Note: the PDK is modified. The flow below ran on ASAP7 with modified .lib files, in which the cells' delays, pin capacitances and power were randomly rescaled. The results are therefore not those of the original ASAP7. The other PDK files (.lef, .gds, wire RC) are unchanged.

--- config.mk ---
export PLATFORM = asap7
export DESIGN_NAME = fft_bitrev_reorder
export DESIGN_NICKNAME = d
export VERILOG_FILES = /design/src/rtl/fft_pkg.sv /design/src/rtl/fft_pingpong_ram.sv /design/src/rtl/fft_bitrev_reorder.sv
export SDC_FILE = /design/constraint.sdc
export NUM_CORES = 2
export LEC_CHECK = 0
export BUFFER_PORTS_ARGS = -buffer_cell BUFx2_ASAP7_75t_R
export CAP_MARGIN = 20
export CORE_UTILIZATION = 40
export CORNER = WC
export DETAILED_ROUTE_END_ITERATION = 10
export SYNTH_ARGS = -nofsm -noshare
export SYNTH_HDL_FRONTEND = slang
export SYNTH_HIERARCHICAL = 1
export SYNTH_MINIMUM_KEEP_SIZE = 0
export SYNTH_SLANG_ARGS = --single-unit
export WC_NLDM_LIB_FILES = /design/modified/asap7sc7p5t_AO_RVT_SS_nldm_211120.lib /design/modified/asap7sc7p5t_INVBUF_RVT_SS_nldm_220122.lib /design/modified/asap7sc7p5t_OA_RVT_SS_nldm_211120.lib /design/modified/asap7sc7p5t_SIMPLE_RVT_SS_nldm_211120.lib /design/modified/asap7sc7p5t_SEQ_RVT_SS_nldm_220123.lib
--- constraint.sdc ---
# times in ps, capacitances in fF
create_clock -name clk -period 859 [get_ports clk]
set_clock_uncertainty 20 [all_clocks]
set_input_delay 42.95 -clock clk [delete_from_list [all_inputs] [get_ports clk]]
set_output_delay 42.95 -clock clk [all_outputs]
set_load 2 [all_outputs]
--- src/rtl/fft_pkg.sv ---
// fft_pkg
//   Shared constants and helpers for the FFT output reorder stage.
//   N_LOG2   : log2 of the frame length
//   N        : samples per frame
//   DATA_W   : width of each of the real / imaginary parts
//   LAST_IDX : index of the final sample in a frame (N-1), counter-width
//   bitrev() : reverses the N_LOG2-bit index (the pipeline's output order)
package fft_pkg;

  localparam int N_LOG2 = 5;
  localparam int N      = 2 ** N_LOG2;
  localparam int DATA_W = 32;

  localparam logic [N_LOG2-1:0] LAST_IDX = N_LOG2'(N - 1);

  function automatic logic [N_LOG2-1:0] bitrev(input logic [N_LOG2-1:0] idx);
    logic [N_LOG2-1:0] r;
    r = '0;
    for (int b = 0; b < N_LOG2; b++) begin
      r[b] = idx[N_LOG2-1-b];
    end
    return r;
  endfunction

endpackage

--- src/rtl/fft_pingpong_ram.sv ---
// fft_pingpong_ram
//   Two-bank sample store (2 x N words of 2*DATA_W bits) for the reorder stage.
//   One bank fills while the other drains; bank select is the word address MSB.
//   Contents are never cleared, so there is no reset.
// Ports
//   clk      in  clock, write on posedge
//   we       in  write enable
//   wr_bank  in  bank being written
//   wr_addr  in  word index inside the write bank
//   wr_data  in  {re, im}
//   rd_bank  in  bank being read
//   rd_addr  in  word index inside the read bank
//   rd_data  out {re, im}, asynchronous read
import fft_pkg::*;

module fft_pingpong_ram (
  input  logic                  clk,
  input  logic                  we,
  input  logic                  wr_bank,
  input  logic [N_LOG2-1:0]     wr_addr,
  input  logic [2*DATA_W-1:0]   wr_data,
  input  logic                  rd_bank,
  input  logic [N_LOG2-1:0]     rd_addr,
  output logic [2*DATA_W-1:0]   rd_data
);

  logic [2*DATA_W-1:0] mem [2*N];

  always_ff @(posedge clk) begin
    if (we) begin
      mem[{wr_bank, wr_addr}] <= wr_data;
    end
  end

  assign rd_data = mem[{rd_bank, rd_addr}];

endmodule

--- src/rtl/fft_bitrev_reorder.sv ---
// fft_bitrev_reorder
//   Output reorder stage for the 32-point radix-2 SDF FFT. Samples arrive in
//   bit-reversed index order and are written to the fill bank at bitrev(count);
//   the drain bank is then read out sequentially, giving natural bin order.
//   A bank is handed from writer to reader through its bank_full flag.
// Ports
//   clk         in   clock, all logic on posedge
//   rst         in   synchronous active-high reset
//   din_re/im   in   input sample (bit-reversed order)
//   din_valid   in   input sample present
//   din_ready   out  stage can accept (fill bank not full)
//   dout_re/im  out  output sample (natural order), registered
//   dout_valid  out  dout_* holds a valid sample
//   dout_ready  in   consumer accepts
//   dout_sof    out  sample is bin 0
//   dout_eof    out  sample is bin N-1
import fft_pkg::*;

module fft_bitrev_reorder (
  input  logic              clk,
  input  logic              rst,
  input  logic [DATA_W-1:0] din_re,
  input  logic [DATA_W-1:0] din_im,
  input  logic              din_valid,
  output logic              din_ready,
  output logic [DATA_W-1:0] dout_re,
  output logic [DATA_W-1:0] dout_im,
  output logic              dout_valid,
  input  logic              dout_ready,
  output logic              dout_sof,
  output logic              dout_eof
);

  logic [N_LOG2-1:0]   wr_cnt;
  logic [N_LOG2-1:0]   rd_cnt;
  logic                wr_bank;
  logic                rd_bank;
  logic [1:0]          bank_full;
  logic [1:0]          bank_full_nxt;
  logic                wr_fire;
  logic                wr_last;
  logic                advance;
  logic                rd_fire;
  logic                rd_last;
  logic [2*DATA_W-1:0] rd_data;

  assign din_ready = !bank_full[wr_bank];
  assign wr_fire   = din_valid && din_ready;
  assign wr_last   = (wr_cnt == LAST_IDX);

  assign advance   = !dout_valid || dout_ready;
  assign rd_fire   = advance && bank_full[rd_bank];
  assign rd_last   = (rd_cnt == LAST_IDX);

  fft_pingpong_ram u_ram (
    .clk     (clk),
    .we      (wr_fire),
    .wr_bank (wr_bank),
    .wr_addr (bitrev(wr_cnt)),
    .wr_data ({din_re, din_im}),
    .rd_bank (rd_bank),
    .rd_addr (rd_cnt),
    .rd_data (rd_data)
  );

  // Writer only sets a flag that is clear and the reader only clears one that
  // is set, so when both fire in one cycle they address different banks.
  always_comb begin
    bank_full_nxt = bank_full;
    if (wr_fire && wr_last) begin
      bank_full_nxt[wr_bank] = 1'b1;
    end
    if (rd_fire && rd_last) begin
      bank_full_nxt[rd_bank] = 1'b0;
    end
  end

  always_ff @(posedge clk) begin
    if (rst) begin
      wr_cnt    <= '0;
      rd_cnt    <= '0;
      wr_bank   <= 1'b0;
      rd_bank   <= 1'b0;
      bank_full <= 2'b00;
    end else begin
      bank_full <= bank_full_nxt;
      // Counters wrap naturally at N, which returns them to 0 after the last sample.
      if (wr_fire) begin
        wr_cnt <= wr_cnt + 1'b1;
        if (wr_last) begin
          wr_bank <= ~wr_bank;
        end
      end
      if (rd_fire) begin
        rd_cnt <= rd_cnt + 1'b1;
        if (rd_last) begin
          rd_bank <= ~rd_bank;
        end
      end
    end
  end

  // Output register: loads only on advance, so a stalled sample holds stable.
  always_ff @(posedge clk) begin
    if (rst) begin
      dout_re    <= '0;
      dout_im    <= '0;
      dout_valid <= 1'b0;
      dout_sof   <= 1'b0;
      dout_eof   <= 1'b0;
    end else if (advance) begin
      if (bank_full[rd_bank]) begin
        dout_re    <= rd_data[2*DATA_W-1:DATA_W];
        dout_im    <= rd_data[DATA_W-1:0];
        dout_valid <= 1'b1;
        dout_sof   <= (rd_cnt == '0);
        dout_eof   <= rd_last;
      end else begin
        dout_valid <= 1'b0;
      end
    end
  end

endmodule
--- asap7_excerpts/config.mk ---
# Excerpt of asap7/config.mk
# The design's config.mk overrides what is set with ?=.
export DONT_USE_CELLS          = *x1p*_ASAP7* *xp*_ASAP7*
export DONT_USE_CELLS          += SDF* ICG*
export PLACE_DENSITY ?= 0.60
export MIN_ROUTING_LAYER       ?= M2
export MIN_CLK_ROUTING_LAYER   ?= M4
export MAX_ROUTING_LAYER       ?= M7
--- asap7_excerpts/tech.lef ---
# Excerpt of asap7/lef/asap7_tech_1x_201209.lef
LAYER M1
  TYPE ROUTING ;
  DIRECTION VERTICAL ;
  PITCH 0.036 ;
  WIDTH 0.018 ;
END M1
LAYER M2
  TYPE ROUTING ;
  DIRECTION HORIZONTAL ;
  WIDTH 0.018 ;
  PITCH 0.045 0.036 ;
END M2
LAYER M3
  TYPE ROUTING ;
  DIRECTION VERTICAL ;
  PITCH 0.036 ;
  WIDTH 0.018 ;
END M3
LAYER M4
  TYPE ROUTING ;
  DIRECTION HORIZONTAL ;
  PITCH 0.048 ;
  WIDTH 0.024 ;
END M4
LAYER M5
  TYPE ROUTING ;
  DIRECTION VERTICAL ;
  PITCH 0.048 ;
  WIDTH 0.024 ;
END M5
LAYER M6
  TYPE ROUTING ;
  DIRECTION HORIZONTAL ;
  PITCH 0.064 ;
  WIDTH 0.032 ;
END M6
LAYER M7
  TYPE ROUTING ;
  DIRECTION VERTICAL ;
  PITCH 0.064 ;
  WIDTH 0.032 ;
  TYPE ROUTING ;
  DIRECTION VERTICAL ;
END M7
# Excerpt of asap7/lef/asap7sc7p5t_28_R_1x_220121a.lef
SITE asap7sc7p5t
  CLASS CORE ;
  SIZE 0.054 BY 0.270 ;
END asap7sc7p5t
--- asap7_excerpts/setRC.tcl ---
# Excerpt of asap7/setRC.tcl
# Resistance in kohm and capacitance in fF, per um of wire. Final timing uses extracted values instead.
set_layer_rc -layer M2 -resistance 4.62311E-02 -capacitance 1.84542E-01
set_layer_rc -layer M3 -resistance 3.63251E-02 -capacitance 1.53955E-01
set_layer_rc -layer M4 -resistance 2.03083E-02 -capacitance 1.89434E-01
set_layer_rc -layer M5 -resistance 1.93005E-02 -capacitance 1.71593E-01
set_layer_rc -layer M6 -resistance 1.18619E-02 -capacitance 1.76146E-01
set_layer_rc -layer M7 -resistance 1.25311E-02 -capacitance 1.47030E-01
set_wire_rc -signal -resistance 3.23151E-02 -capacitance 1.73323E-01
set_wire_rc -clock -resistance 5.13971E-02 -capacitance 1.44549E-01
--- asap7_excerpts/modified/cells.lib ---
/* Modified .lib (not the original ASAP7 values) */
/* Excerpt of the modified library that the flow read. It holds, for a selection of cell families,
   the type with the most total area after synthesis. Some cells of the worst setup path after
   layout are included. Delay tables are given for some arcs of that path, cut to the rows and
   columns near its slews and loads. Of an arc's conditions, only those that set its delay on the
   path are kept. Further tables are examples, with their first few index points only. Units and
   nominal conditions, the same in each file, are given once. Other cells, attributes and tables are
   omitted. */
/* /design/modified/asap7sc7p5t_AO_RVT_SS_nldm_211120.lib (modified) */
library (asap7sc7p5t_AO_RVT_SS_nldm_211120) {
  delay_model : table_lookup;
  capacitive_load_unit (1,ff);
  leakage_power_unit : "1pW";
  time_unit : "1ps";
  voltage_unit : "1V";
  nom_voltage : 0.63;
  lu_table_template (delay_template_7x7_x1) {
    variable_1 : input_net_transition;
    variable_2 : total_output_net_capacitance;
  }
  power_lut_template (power_template_7x7_x1) {
    variable_1 : input_transition_time;
    variable_2 : total_output_net_capacitance;
  }
  cell (AO21x1_ASAP7_75t_R) {
    area : 0.08748;
    leakage_power () {
      value : 1100.94;
    }
    pin (Y) {
      direction : output;
      function : "(A1 * A2) + (B)";
      max_capacitance : 46.08;
      internal_power () {
        related_pin : "B";
        when : "(!A1 * !A2)";
        rise_power (power_template_7x7_x1) {
          index_1 ("5, 10");
          index_2 ("0.72, 1.44");
          values ( \
            "0.124677, 0.128767", \
            "0.121065, 0.125314" \
          );
        }
      }
    }
    pin (A1) {
      direction : input;
      capacitance : 0.473346;
    }
    pin (A2) {
      direction : input;
      capacitance : 0.485992;
    }
    pin (B) {
      direction : input;
      capacitance : 0.48681;
    }
  }
  cell (AO33x2_ASAP7_75t_R) {
    area : 0.1458;
    pin (Y) {
      direction : output;
      function : "(A1 * A2 * A3) + (B1 * B2 * B3)";
      max_capacitance : 92.16;
      timing () {
        related_pin : "A3";
        timing_sense : positive_unate;
        timing_type : combinational;
        when : "(A1 * A2 * B1 * B2 * !B3)";
        cell_fall (delay_template_7x7_x1) {
          index_1 ("20, 40, 80");
          index_2 ("1.44, 2.88, 5.76");
          values ( \
            "78.5639, 86.3022, 98.3817", \
            "84.3916, 92.1196, 104.2", \
            "96.2133, 103.954, 115.99" \
          );
        }
      }
    }
    pin (A1) {
      direction : input;
      capacitance : 0.420585;
    }
    pin (A2) {
      direction : input;
      capacitance : 0.363468;
    }
    pin (A3) {
      direction : input;
      capacitance : 0.394473;
    }
    pin (B1) {
      direction : input;
      capacitance : 0.450938;
    }
    pin (B2) {
      direction : input;
      capacitance : 0.397802;
    }
    pin (B3) {
      direction : input;
      capacitance : 0.416882;
    }
  }
}
/* /design/modified/asap7sc7p5t_INVBUF_RVT_SS_nldm_220122.lib (modified) */
library (asap7sc7p5t_INVBUF_RVT_SS_nldm_211120) {
  lu_table_template (delay_template_7x7_x1) {
    variable_1 : input_net_transition;
    variable_2 : total_output_net_capacitance;
  }
  cell (BUFx24_ASAP7_75t_R) {
    area : 0.4374;
    pin (Y) {
      direction : output;
      function : "A";
      max_capacitance : 1474.56;
      timing () {
        related_pin : "A";
        timing_sense : positive_unate;
        timing_type : combinational;
        cell_rise (delay_template_7x7_x1) {
          index_1 ("40, 80, 160, 320");
          index_2 ("23.04, 46.08, 92.16, 184.32");
          values ( \
            "52.0851, 60.9453, 76.9099, 107.498", \
            "65.928, 74.9259, 90.9322, 121.516", \
            "85.4345, 94.817, 110.955, 141.7", \
            "112.351, 122.497, 139.23, 169.899" \
          );
        }
      }
    }
    pin (A) {
      direction : input;
      capacitance : 2.33865;
    }
  }
  cell (BUFx2_ASAP7_75t_R) {
    area : 0.0729;
    leakage_power () {
      value : 735.501;
    }
    pin (Y) {
      direction : output;
      function : "A";
      max_capacitance : 92.16;
    }
    pin (A) {
      direction : input;
      capacitance : 0.541955;
    }
  }
  cell (INVx1_ASAP7_75t_R) {
    area : 0.04374;
    leakage_power () {
      value : 367.722;
    }
    pin (Y) {
      direction : output;
      function : "!A";
      max_capacitance : 46.08;
    }
    pin (A) {
      direction : input;
      capacitance : 0.486163;
    }
  }
  cell (INVx3_ASAP7_75t_R) {
    area : 0.0729;
    pin (Y) {
      direction : output;
      function : "!A";
      max_capacitance : 92.16;
      timing () {
        related_pin : "A";
        timing_sense : negative_unate;
        timing_type : combinational;
        cell_rise (delay_template_7x7_x1) {
          index_1 ("80, 160");
          index_2 ("23.04, 46.08");
          values ( \
            "68.3557, 108.518", \
            "92.0171, 133.172" \
          );
        }
      }
    }
    pin (A) {
      direction : input;
      capacitance : 1.37942;
    }
  }
}
/* /design/modified/asap7sc7p5t_OA_RVT_SS_nldm_211120.lib (modified) */
library (asap7sc7p5t_OA_RVT_SS_nldm_211120) {
  lu_table_template (delay_template_7x7_x1) {
    variable_1 : input_net_transition;
    variable_2 : total_output_net_capacitance;
  }
  cell (OA211x2_ASAP7_75t_R) {
    area : 0.11664;
    leakage_power () {
      value : 1234.6;
    }
    pin (Y) {
      direction : output;
      function : "(A1 * B * C) + (A2 * B * C)";
      max_capacitance : 92.16;
      timing () {
        related_pin : "C";
        timing_sense : positive_unate;
        timing_type : combinational;
        when : "(A1 * A2 * B)";
        cell_fall (delay_template_7x7_x1) {
          index_1 ("10, 20, 40");
          index_2 ("1.44, 2.88");
          values ( \
            "56.8892, 63.1709", \
            "60.2558, 66.5479", \
            "67.6786, 73.9354" \
          );
        }
      }
    }
    pin (A1) {
      direction : input;
      capacitance : 0.570173;
    }
    pin (A2) {
      direction : input;
      capacitance : 0.606568;
    }
    pin (B) {
      direction : input;
      capacitance : 0.459827;
    }
    pin (C) {
      direction : input;
      capacitance : 0.472697;
    }
  }
}
/* /design/modified/asap7sc7p5t_SIMPLE_RVT_SS_nldm_211120.lib (modified) */
library (asap7sc7p5t_SIMPLE_RVT_SS_nldm_211120) {
  lu_table_template (delay_template_7x7_x1) {
    variable_1 : input_net_transition;
    variable_2 : total_output_net_capacitance;
  }
  power_lut_template (power_template_7x7_x1) {
    variable_1 : input_transition_time;
    variable_2 : total_output_net_capacitance;
  }
  cell (AND2x2_ASAP7_75t_R) {
    area : 0.08748;
    leakage_power () {
      value : 1129.23;
    }
    pin (Y) {
      direction : output;
      function : "(A * B)";
      max_capacitance : 92.16;
      timing () {
        related_pin : "A";
        timing_sense : positive_unate;
        timing_type : combinational;
        cell_rise (delay_template_7x7_x1) {
          index_1 ("5, 10");
          index_2 ("1.44, 2.88");
          values ( \
            "17.2823, 20.7476", \
            "18.1532, 21.6168" \
          );
        }
      }
    }
    pin (A) {
      direction : input;
      capacitance : 0.416171;
    }
    pin (B) {
      direction : input;
      capacitance : 0.456061;
    }
  }
  cell (NAND2x1_ASAP7_75t_R) {
    area : 0.08748;
    leakage_power () {
      value : 428.358;
    }
    pin (Y) {
      direction : output;
      function : "(!A) + (!B)";
      max_capacitance : 46.08;
      timing () {
        related_pin : "B";
        timing_sense : negative_unate;
        timing_type : combinational;
        cell_fall (delay_template_7x7_x1) {
          index_1 ("160, 320");
          index_2 ("0.72, 1.44");
          values ( \
            "27.8054, 37.2712", \
            "33.957, 46.8619" \
          );
        }
      }
    }
    pin (A) {
      direction : input;
      capacitance : 0.82316;
    }
    pin (B) {
      direction : input;
      capacitance : 0.822755;
    }
  }
  cell (NOR2x1_ASAP7_75t_R) {
    area : 0.08748;
    leakage_power () {
      value : 1000.87;
    }
    pin (Y) {
      direction : output;
      function : "(!A * !B)";
      max_capacitance : 46.08;
      timing () {
        related_pin : "A";
        timing_sense : negative_unate;
        timing_type : combinational;
        cell_rise (delay_template_7x7_x1) {
          index_1 ("5, 10");
          index_2 ("0.72, 1.44");
          values ( \
            "8.50627, 11.3428", \
            "9.50185, 12.3595" \
          );
        }
      }
      internal_power () {
        related_pin : "B";
        rise_power (power_template_7x7_x1) {
          index_1 ("5, 10, 20");
          index_2 ("0.72, 1.44");
          values ( \
            "0.229201, 0.232536", \
            "0.223055, 0.227057", \
            "0.218098, 0.221353" \
          );
        }
      }
    }
    pin (A) {
      direction : input;
      capacitance : 1.02482;
    }
    pin (B) {
      direction : input;
      capacitance : 1.04166;
    }
  }
  cell (OR3x1_ASAP7_75t_R) {
    area : 0.08748;
    pin (Y) {
      direction : output;
      function : "(A) + (B) + (C)";
      max_capacitance : 46.08;
      timing () {
        related_pin : "A";
        timing_sense : positive_unate;
        timing_type : combinational;
        cell_fall (delay_template_7x7_x1) {
          index_1 ("20, 40");
          index_2 ("0.72, 1.44");
          values ( \
            "28.9619, 32.6636", \
            "32.6762, 36.3549" \
          );
        }
      }
    }
    pin (A) {
      direction : input;
      capacitance : 0.609589;
    }
    pin (B) {
      direction : input;
      capacitance : 0.567102;
    }
    pin (C) {
      direction : input;
      capacitance : 0.567681;
    }
  }
  cell (OR4x1_ASAP7_75t_R) {
    area : 0.10206;
    leakage_power () {
      value : 754.053;
    }
    pin (Y) {
      direction : output;
      function : "(A) + (B) + (C) + (D)";
      max_capacitance : 46.08;
    }
    pin (A) {
      direction : input;
      capacitance : 0.614927;
    }
    pin (B) {
      direction : input;
      capacitance : 0.565967;
    }
    pin (C) {
      direction : input;
      capacitance : 0.561497;
    }
    pin (D) {
      direction : input;
      capacitance : 0.58269;
    }
  }
  cell (XNOR2x2_ASAP7_75t_R) {
    area : 0.16038;
    leakage_power () {
      value : 2459.97;
    }
    pin (Y) {
      direction : output;
      function : "(A * B) + (!A * !B)";
      max_capacitance : 92.16;
      timing () {
        related_pin : "A";
        timing_sense : positive_unate;
        timing_type : combinational;
        when : "B";
        cell_rise (delay_template_7x7_x1) {
          index_1 ("5, 10");
          index_2 ("1.44, 2.88, 5.76");
          values ( \
            "27.0698, 32.0655, 40.6972", \
            "28.1932, 33.1907, 41.8233" \
          );
        }
      }
    }
    pin (A) {
      direction : input;
      capacitance : 1.12774;
    }
    pin (B) {
      direction : input;
      capacitance : 1.07349;
    }
  }
}
/* /design/modified/asap7sc7p5t_SEQ_RVT_SS_nldm_220123.lib (modified) */
library (asap7sc7p5t_SEQ_RVT_SS_nldm_220123) {
  lu_table_template (delay_template_7x7) {
    variable_1 : input_net_transition;
    variable_2 : total_output_net_capacitance;
  }
  power_lut_template (passive_power_template_7x1) {
    variable_1 : input_transition_time;
  }
  cell (DFFHQNx1_ASAP7_75t_R) {
    area : 0.2916;
    leakage_power () {
      value : 1416.71;
    }
    pin (QN) {
      direction : output;
      function : "IQN";
      max_capacitance : 46.08;
      timing () {
        related_pin : "CLK";
        timing_sense : non_unate;
        timing_type : rising_edge;
        cell_fall (delay_template_7x7) {
          index_1 ("10, 20, 40");
          index_2 ("2.88, 5.76");
          values ( \
            "94.9156, 114.532", \
            "98.6332, 118.257", \
            "105.669, 125.296" \
          );
        }
      }
    }
    pin (CLK) {
      direction : input;
      capacitance : 0.397508;
      internal_power () {
        when : "(!D * !QN)";
        fall_power (passive_power_template_7x1) {
          index_1 ("5, 10");
          values ( \
            "0.487406, 0.485135" \
          );
        }
      }
    }
    pin (D) {
      direction : input;
      capacitance : 0.467006;
    }
    ff (IQN,IQNN) {
      clocked_on : "CLK";
      next_state : "!D";
    }
  }
}
Results with the modified .lib:
# Word level (Yosys, flattened, before mapping)
# Memory sizes are Yosys's and may differ from the RTL's. A register that Yosys moved wholly into a read port is not among the register bits.
# Index checks and enable logic that the tools add are counted.
word_totals:
  out_inout_bits: 68
  ff_bits: 17
  elab_cells: 48
  mem_count: 1
  input_bits: 68
  mem_bits_rw: 4096
mem_list:
  columns: ["memory", "words", "width", "rd", "rd_ports_with_merged_regs", "write_ports", "line", "source"]
  rows:
  - ["u_ram.mem", 64, 64, 1, 1, 1, "fft_pingpong_ram.sv:27", "logic [2*DATA_W-1:0] mem [2*N];"]
classes:
  n_eq_ne: 2
  order_cmp: 4
  n_bitwise: 5
  n_reduce_logical: 13
  add_sub_neg: 2
  mux: 13
op_table:
  columns: ["cell", "count"]
  rows:
  - ["5-bit by 1-bit adder with 5-bit output, second input constant", 2]
  - ["5-bit == test, second input constant", 2]
  - ["1-bit 2-to-1 mux", 9]
  - ["1-bit logical AND", 6]
  - ["2-bit AND reduction", 3]
  - ["5-bit zero test", 1]
  - ["1-bit by 2-bit < comparator with 1-bit output, second input constant", 2]
  - ["2-bit 2-to-1 mux", 2]
  - ["2-bit bitwise AND", 1]
  - ["1-bit demux with 1-bit select", 2]
  - ["1-bit >= comparator, second input constant", 2]
  - ["1-bit zero test", 2]
  - ["1-bit NOT", 2]
  - ["2-bit NOT", 1]
  - ["2-bit OR", 1]
  - ["1-bit logical OR", 1]

# Logic depth before layout (Yosys ltp)
logic_depth:
  ltp_word: 8
  ltp_mapped: 14
  ltp_nobuf: 9

# Modules after synthesis
# Netlist, hierarchy kept.
modules_own_cells:
  columns: ["module", "area_each_um2", "cells_each", "seq_area_each_um2", "instances"]
  rows:
  - ["fft_pingpong_ram", 2703.205, 21438, 1194.394, 1]
  - ["fft_bitrev_reorder", 48.449, 366, 23.620, 1]

# Least setup slack after synthesis
# Ideal clock, no wire load.
synth_timing:
  path_kind: "register -> register"
  start: "reg rd_cnt[0]"
  end: "reg dout_im[0]"
  required_ps: 827.9
  n_path_buf: 5
  slack_ps: 238.9
  setup_time_ps: 11.1
  arrival_ps: 589.1
  path_stages_with_launch: 13
  period_less_slack_ps: 620.1
  cell_sequence: "DFFHQNx1 > INVx1 > BUFx6f > BUFx12f > BUFx3 > BUFx3 > BUFx2 > OA211x2 > OR4x1 > OA211x2 > OA21x2 > OR2x2 > OA211x2"
synth_lines:
  columns: ["element", "line", "source"]
  rows:
  - ["start: declaration", "fft_bitrev_reorder.sv:35", "logic [N_LOG2-1:0] rd_cnt;"]
  - ["start signal: assignment", "fft_bitrev_reorder.sv:95", "rd_cnt <= rd_cnt + 1'b1;"]
  - ["end signal: assignment", "fft_bitrev_reorder.sv:114", "dout_im <= rd_data[DATA_W-1:0];"]
  - ["end: declaration", "fft_bitrev_reorder.sv:27", "output logic [DATA_W-1:0] dout_im,"]

# Cells and area after synthesis, for the excerpt's cell types
synth_cells_by_type:
  columns: ["lib_cell", "count", "total_area_um2"]
  rows:
  - ["DFFHQNx1", 4177, 1218.013]
  - ["AO21x1", 4379, 383.075]
  - ["NOR2x1", 4102, 358.843]
  - ["OA211x2", 1905, 222.199]
  - ["BUFx2", 2064, 150.466]
  - ["NAND2x1", 1668, 145.917]
  - ["INVx1", 1639, 71.690]
  - ["OR4x1", 430, 43.886]
  - ["AND2x2", 293, 25.632]
  - ["AO33x2", 49, 7.144]
  - ["OR3x1", 38, 3.324]
  - ["XNOR2x2", 4, 0.642]
  - ["types not in the excerpt (22)", 1056, 120.824]
  - ["all cells", 21804, 2751.654]

# Cell delays on the worst setup path of the routed design
# With extracted wires. A load is pins plus wire; the timer also models wire resistance, so a delay can differ from the table's value at that load.
layout_launch:
  path_kind: "register -> register"
  launch_clk_at_ps: 205.2
layout_path_arcs:
  columns: ["lib_cell", "arc", "edges", "wire_delay_in_ps", "input_transition_ps", "fanout", "load_cap_fF", "arc_delay_ps"]
  rows:
  - ["DFFHQNx1", "CLK->QN", "rise->fall", 0.0, 24.6, 7, 5.63, 118.8]
  - ["INVx3", "A->Y", "fall->rise", 0.1, 84.7, 15, 25.50, 70.3]
  - ["BUFx24", "A->Y", "rise->rise", 2.7, 117.9, 30, 45.55, 72.1]
  - ["BUFx24", "A->Y", "rise->rise", 50.8, 165.6, 70, 60.25, 86.3]
  - ["NAND2x1", "B->Y", "rise->fall", 55.2, 181.9, 1, 0.57, 26.6]
  - ["OA211x2", "C->Y", "fall->fall", 0.0, 37.6, 1, 1.03, 65.0]
  - ["OA21x2", "A2->Y", "fall->fall", 0.1, 30.0, 1, 0.66, 40.5]
  - ["OR4x1", "B->Y", "fall->fall", 0.1, 19.5, 1, 1.97, 44.2]
  - ["AO33x2", "A3->Y", "fall->fall", 0.4, 26.1, 1, 1.12, 78.6]
  - ["OR3x1", "A->Y", "fall->fall", 0.1, 30.3, 1, 0.64, 30.5]
  - ["OR2x2", "A->Y", "fall->fall", 0.1, 11.9, 1, 0.58, 22.9]
  - ["OA211x2", "B->Y", "fall->fall", 0.0, 14.0, 1, 0.57, 51.9]
layout_path_end:
  arrival_ps: 1022.6
  required_ps: 1031.4
  slack_ps: 8.8

Results with the modified .lib:
==> impl_metrics.json <==
{
  "initial_utilization": 0.4018,
  "regArea_mm2": 0.001218,
  "maxCapViolCount": 0,
  "fillers": 32850,
  "ir_worst_vdd_mv": 2.177,
  "pin_count": 136,
  "rows": 306,
  "required_ps": 1031,
  "clock_path_buffers": 4,
  "ys_seq_area_frac": 0.4426,
  "ys_ff_latch": 4177,
  "die_area_mm2": 0.007215,
  "cpLargestDelayFamily": "compound AO/OA/AOI/OAI gates",
  "cts_htree_levels": 4,
  "viasPerCell": 8.729,
  "critPathSlowestCell": "DFFHQNx1",
  "whs_endpoint": "u_ram/mem[28][35]",
  "worst_slew_pin_slew_ps": 327.1,
  "setup_violations": 0,
  "holdCritStartpoint": "din_re[3]",
  "drt_first_pass_iters": 6,
  "grt_overflow_total": 0,
  "synthesis.nets": 21870,
  "hold_depth": 7,
  "antennaDiodeCount": 0,
  "status": "finished with violations",
  "vias": 194300,
  "async_reset_ff_frac": 0,
  "ant_nets": 0,
  "endpoint_kind": "register",
  "power_leakage_nw": 20220,
  "ys.warnings.count": 33,
  "worstPathCellList": "INVx3 > BUFx24 > BUFx24 > NAND2x1 > OA211x2 > OA21x2 > OR4x1 > AO33x2 > OR3x1 > OR2x2 > OA211x2",
  "grt_usage": 0.1301,
  "power_density_mw_per_mm2": 3623,
  "gp_congestion": 0.5835,
  "multi_input_area_mm2": 0.001300,
  "fp.dieH_um": 84.94,
  "max_freq_mhz": 1176,
  "wire_per_inst_um": 3.700,
  "violations": "max-slew violations",
  "die_w_um": 84.94,
  "r2r_slack_ps": 9,
  "rsz0062_at_grt": "false",
  "final_cells": 22270,
  "slew_headroom": -0.02207,
  "critPathMaxStageDelay_ps": 119,
  "nets": 21080,
  "crit_type": "register to register",
  "clock_latency_ps": 212,
  "cts_tree": "built",
  "min_period_over_period": 0.9897,
  "wirelength_um": 82390,
  "synth_area_mm2": 0.002752,
  "critical_path_buf_inv_count": 3,
  "synthCells": 21800,
  "min_period_ps": 850.2,
  "synthFlopType": "DFFHQNx1",
  "synthDistinctLibCells": 34,
  "grt_max_degree": 108,
  "ff2ff_path_depth": 11,
  "critPathArrivalTime_ps": 1023,
  "finalHoldViolCount": 0,
  "grt_pass1_wl_um": 112000,
  "numCtsBuffers": 216,
  "place_hpwl_um": 48320,
  "hp-class": "primary input to register",
  "drive_gt1_frac": 0.2042,
  "worstPathMaxFanout": 70,
  "finalMaxSlewViolations": 9,
  "grt_pass1_vias": 158400,
  "coreArea_mm2": 0.006848,
  "tns_ps": 0,
  "drc": 0,
  "drtIter0Drc": 5375,
  "worstSetupStartpointType": "register",
  "placed_cells": 21500,
  "synthToLayoutAreaGrowth_pct": 3.765,
  "root_buffer": "BUFx16f",
  "reg2reg_to": "dout_re[8]",
  "cts.sinks": 4177,
  "r2r-start": "rd_cnt[0]",
  "clkTransAtPathRegs_ps": 25,
  "syn_area_per_cell_um2": 0.1262,
  "port_buffers": 135
}
-- final cells by class --
cell class              instances  area share
clock buffers                 307     0.03841
flip-flops and latches       4177      0.4266
inverters                    1645     0.02540
repair buffers               1164     0.04018
multi-input cells           13810      0.4552
clock inverters                87    0.003237
well taps                    1074     0.01097
-- cells by family (layout without fill, tap and decap cells) --
kind of cell	after synthesis	in the layout	synth area share
buffers and inverters	3816	3203	0.08500
AND/OR/NAND/NOR	6973	6973	0.2243
flip-flops	4177	4177	0.4426
XOR/XNOR	5	5	0.0002967
AO/OA/AOI/OAI	6833	6833	0.2477
-- worst max-delay path by stage --
stage	from	end	slack, ps	cells after the start
2_1_floorplan	rd_cnt[0]	dout_im[0]	239	12
3_3_place_gp	rd_cnt[0]	dout_re[7]	96	12
3_5_place_dp	rd_cnt[0]	dout_re[7]	98	12
4_1_cts	rd_cnt[0]	dout_re[7]	81	12
5_1_grt	rd_cnt[0]	dout_re[7]	20	12
6_report	rd_cnt[0]	dout_re[8]	9	11
-- cells in the mapped netlist (12+ instances only) --
| master | instances | area [µm²] |
|---|---|---|
| AO21x1 | 4379 | 383.1 |
| DFFHQNx1 | 4177 | 1218 |
| NOR2x1 | 4102 | 358.8 |
| BUFx2 | 2064 | 150.5 |
| OA211x2 | 1905 | 222.2 |
| NAND2x1 | 1668 | 145.9 |
| INVx1 | 1639 | 71.69 |
| OR4x1 | 430 | 43.89 |
| OR2x2 | 304 | 26.59 |
| AND2x2 | 293 | 25.63 |
| AOI211x1 | 207 | 36.22 |
| OA21x2 | 198 | 20.21 |
| AND3x1 | 97 | 8.486 |
| BUFx3 | 81 | 7.086 |
| AO33x2 | 49 | 7.144 |
| OR3x1 | 38 | 3.324 |
| OA33x2 | 34 | 4.957 |
| OAI21x1 | 26 | 3.033 |
| OR5x1 | 24 | 2.799 |
| AND4x1 | 16 | 1.633 |
| AO221x1 | 12 | 1.750 |
| BUFx4f | 12 | 1.400 |
-- cells in the final DEF (no fill, tap or decap), drive strengths merged, types with 207 or more instances in the layout --
| cell | Yosys | final |
|---|---|---|
| OA211 | 1905 | 1905 |
| NOR2 | 4102 | 4102 |
| AND2 | 293 | 293 |
| NAND2 | 1668 | 1668 |
| INV | 1645 | 1720 |
| BUF | 2171 | 1471 |
| OR4 | 430 | 430 |
| AOI211 | 207 | 207 |
| DFFHQN | 4177 | 4177 |
| OR2 | 304 | 304 |
| AO21 | 4379 | 4379 |
-- metal layers --
layer  vias to the layer above  routed length (µm)  global-route usage
M6                          22                  12          0.00006822
M5                          25                1784             0.01833
M1                       70540                   -                   -
M4                         882                8646             0.02890
M3                       12010               39680              0.2681
M2                      110900               32210              0.3156
M7                           -                  53           0.0004535
-- report_power, final --
| group | internal (mW) | total [mW] | switching (mW) |
|---|---|---|---|
| clock | 2.51 | 4.05 | 1.54 |
| sequential | 5.23 | 5.37 | 0.126 |
| combinational | 0.598 | 0.931 | 0.320 |
-- timing repair --
| item | in CTS | in global routing |
|---|---|---|
| setup buffers | 0 | 0 |
| hold endpoints to repair | 3385 | 0 |
| hold buffers | 371 | 0 |
| setup endpoints to repair | 0 | 0 |
-- registers in the layout, summed over array words and instances, names as in the netlist, 2 cells and up --
name and count:
bank_full 2, dout_re 32, u_ram/mem 4096, rd_cnt 5
dout_im 32, wr_cnt 5
-- worst reg2reg max path, stage by stage (launching register included) --
cell	delay, ps
DFFHQNx1	119
INVx3	70
BUFx24	75
BUFx24	137
NAND2x1	82
OA211x2	65
OA21x2	41
OR4x1	44
AO33x2	79
OR3x1	31
OR2x2	23
OA211x2	52
-- stage by stage --
step / utilization / hold slack, ps / area, µm² / power [mW] / setup WS [ps]
after CTS: 0.4169 / 0.2901 / 2855 / 10.35 / 81.28
after detailed placement: 0.3955 / 78.02 / 2709 / 6.425 / 97.70
after global routing: 0.4169 / 24.68 / 2855 / 10.53 / 20.11
after floorplan: - / 12.92 / 2752 / 6.359 / 238.9
after global placement: 0.3955 / 79.23 / 2708 / 6.425 / 95.91
final: 0.4169 / 40.94 / 2855 / 10.35 / 8.832
Power figures use the tool's default switching activity.
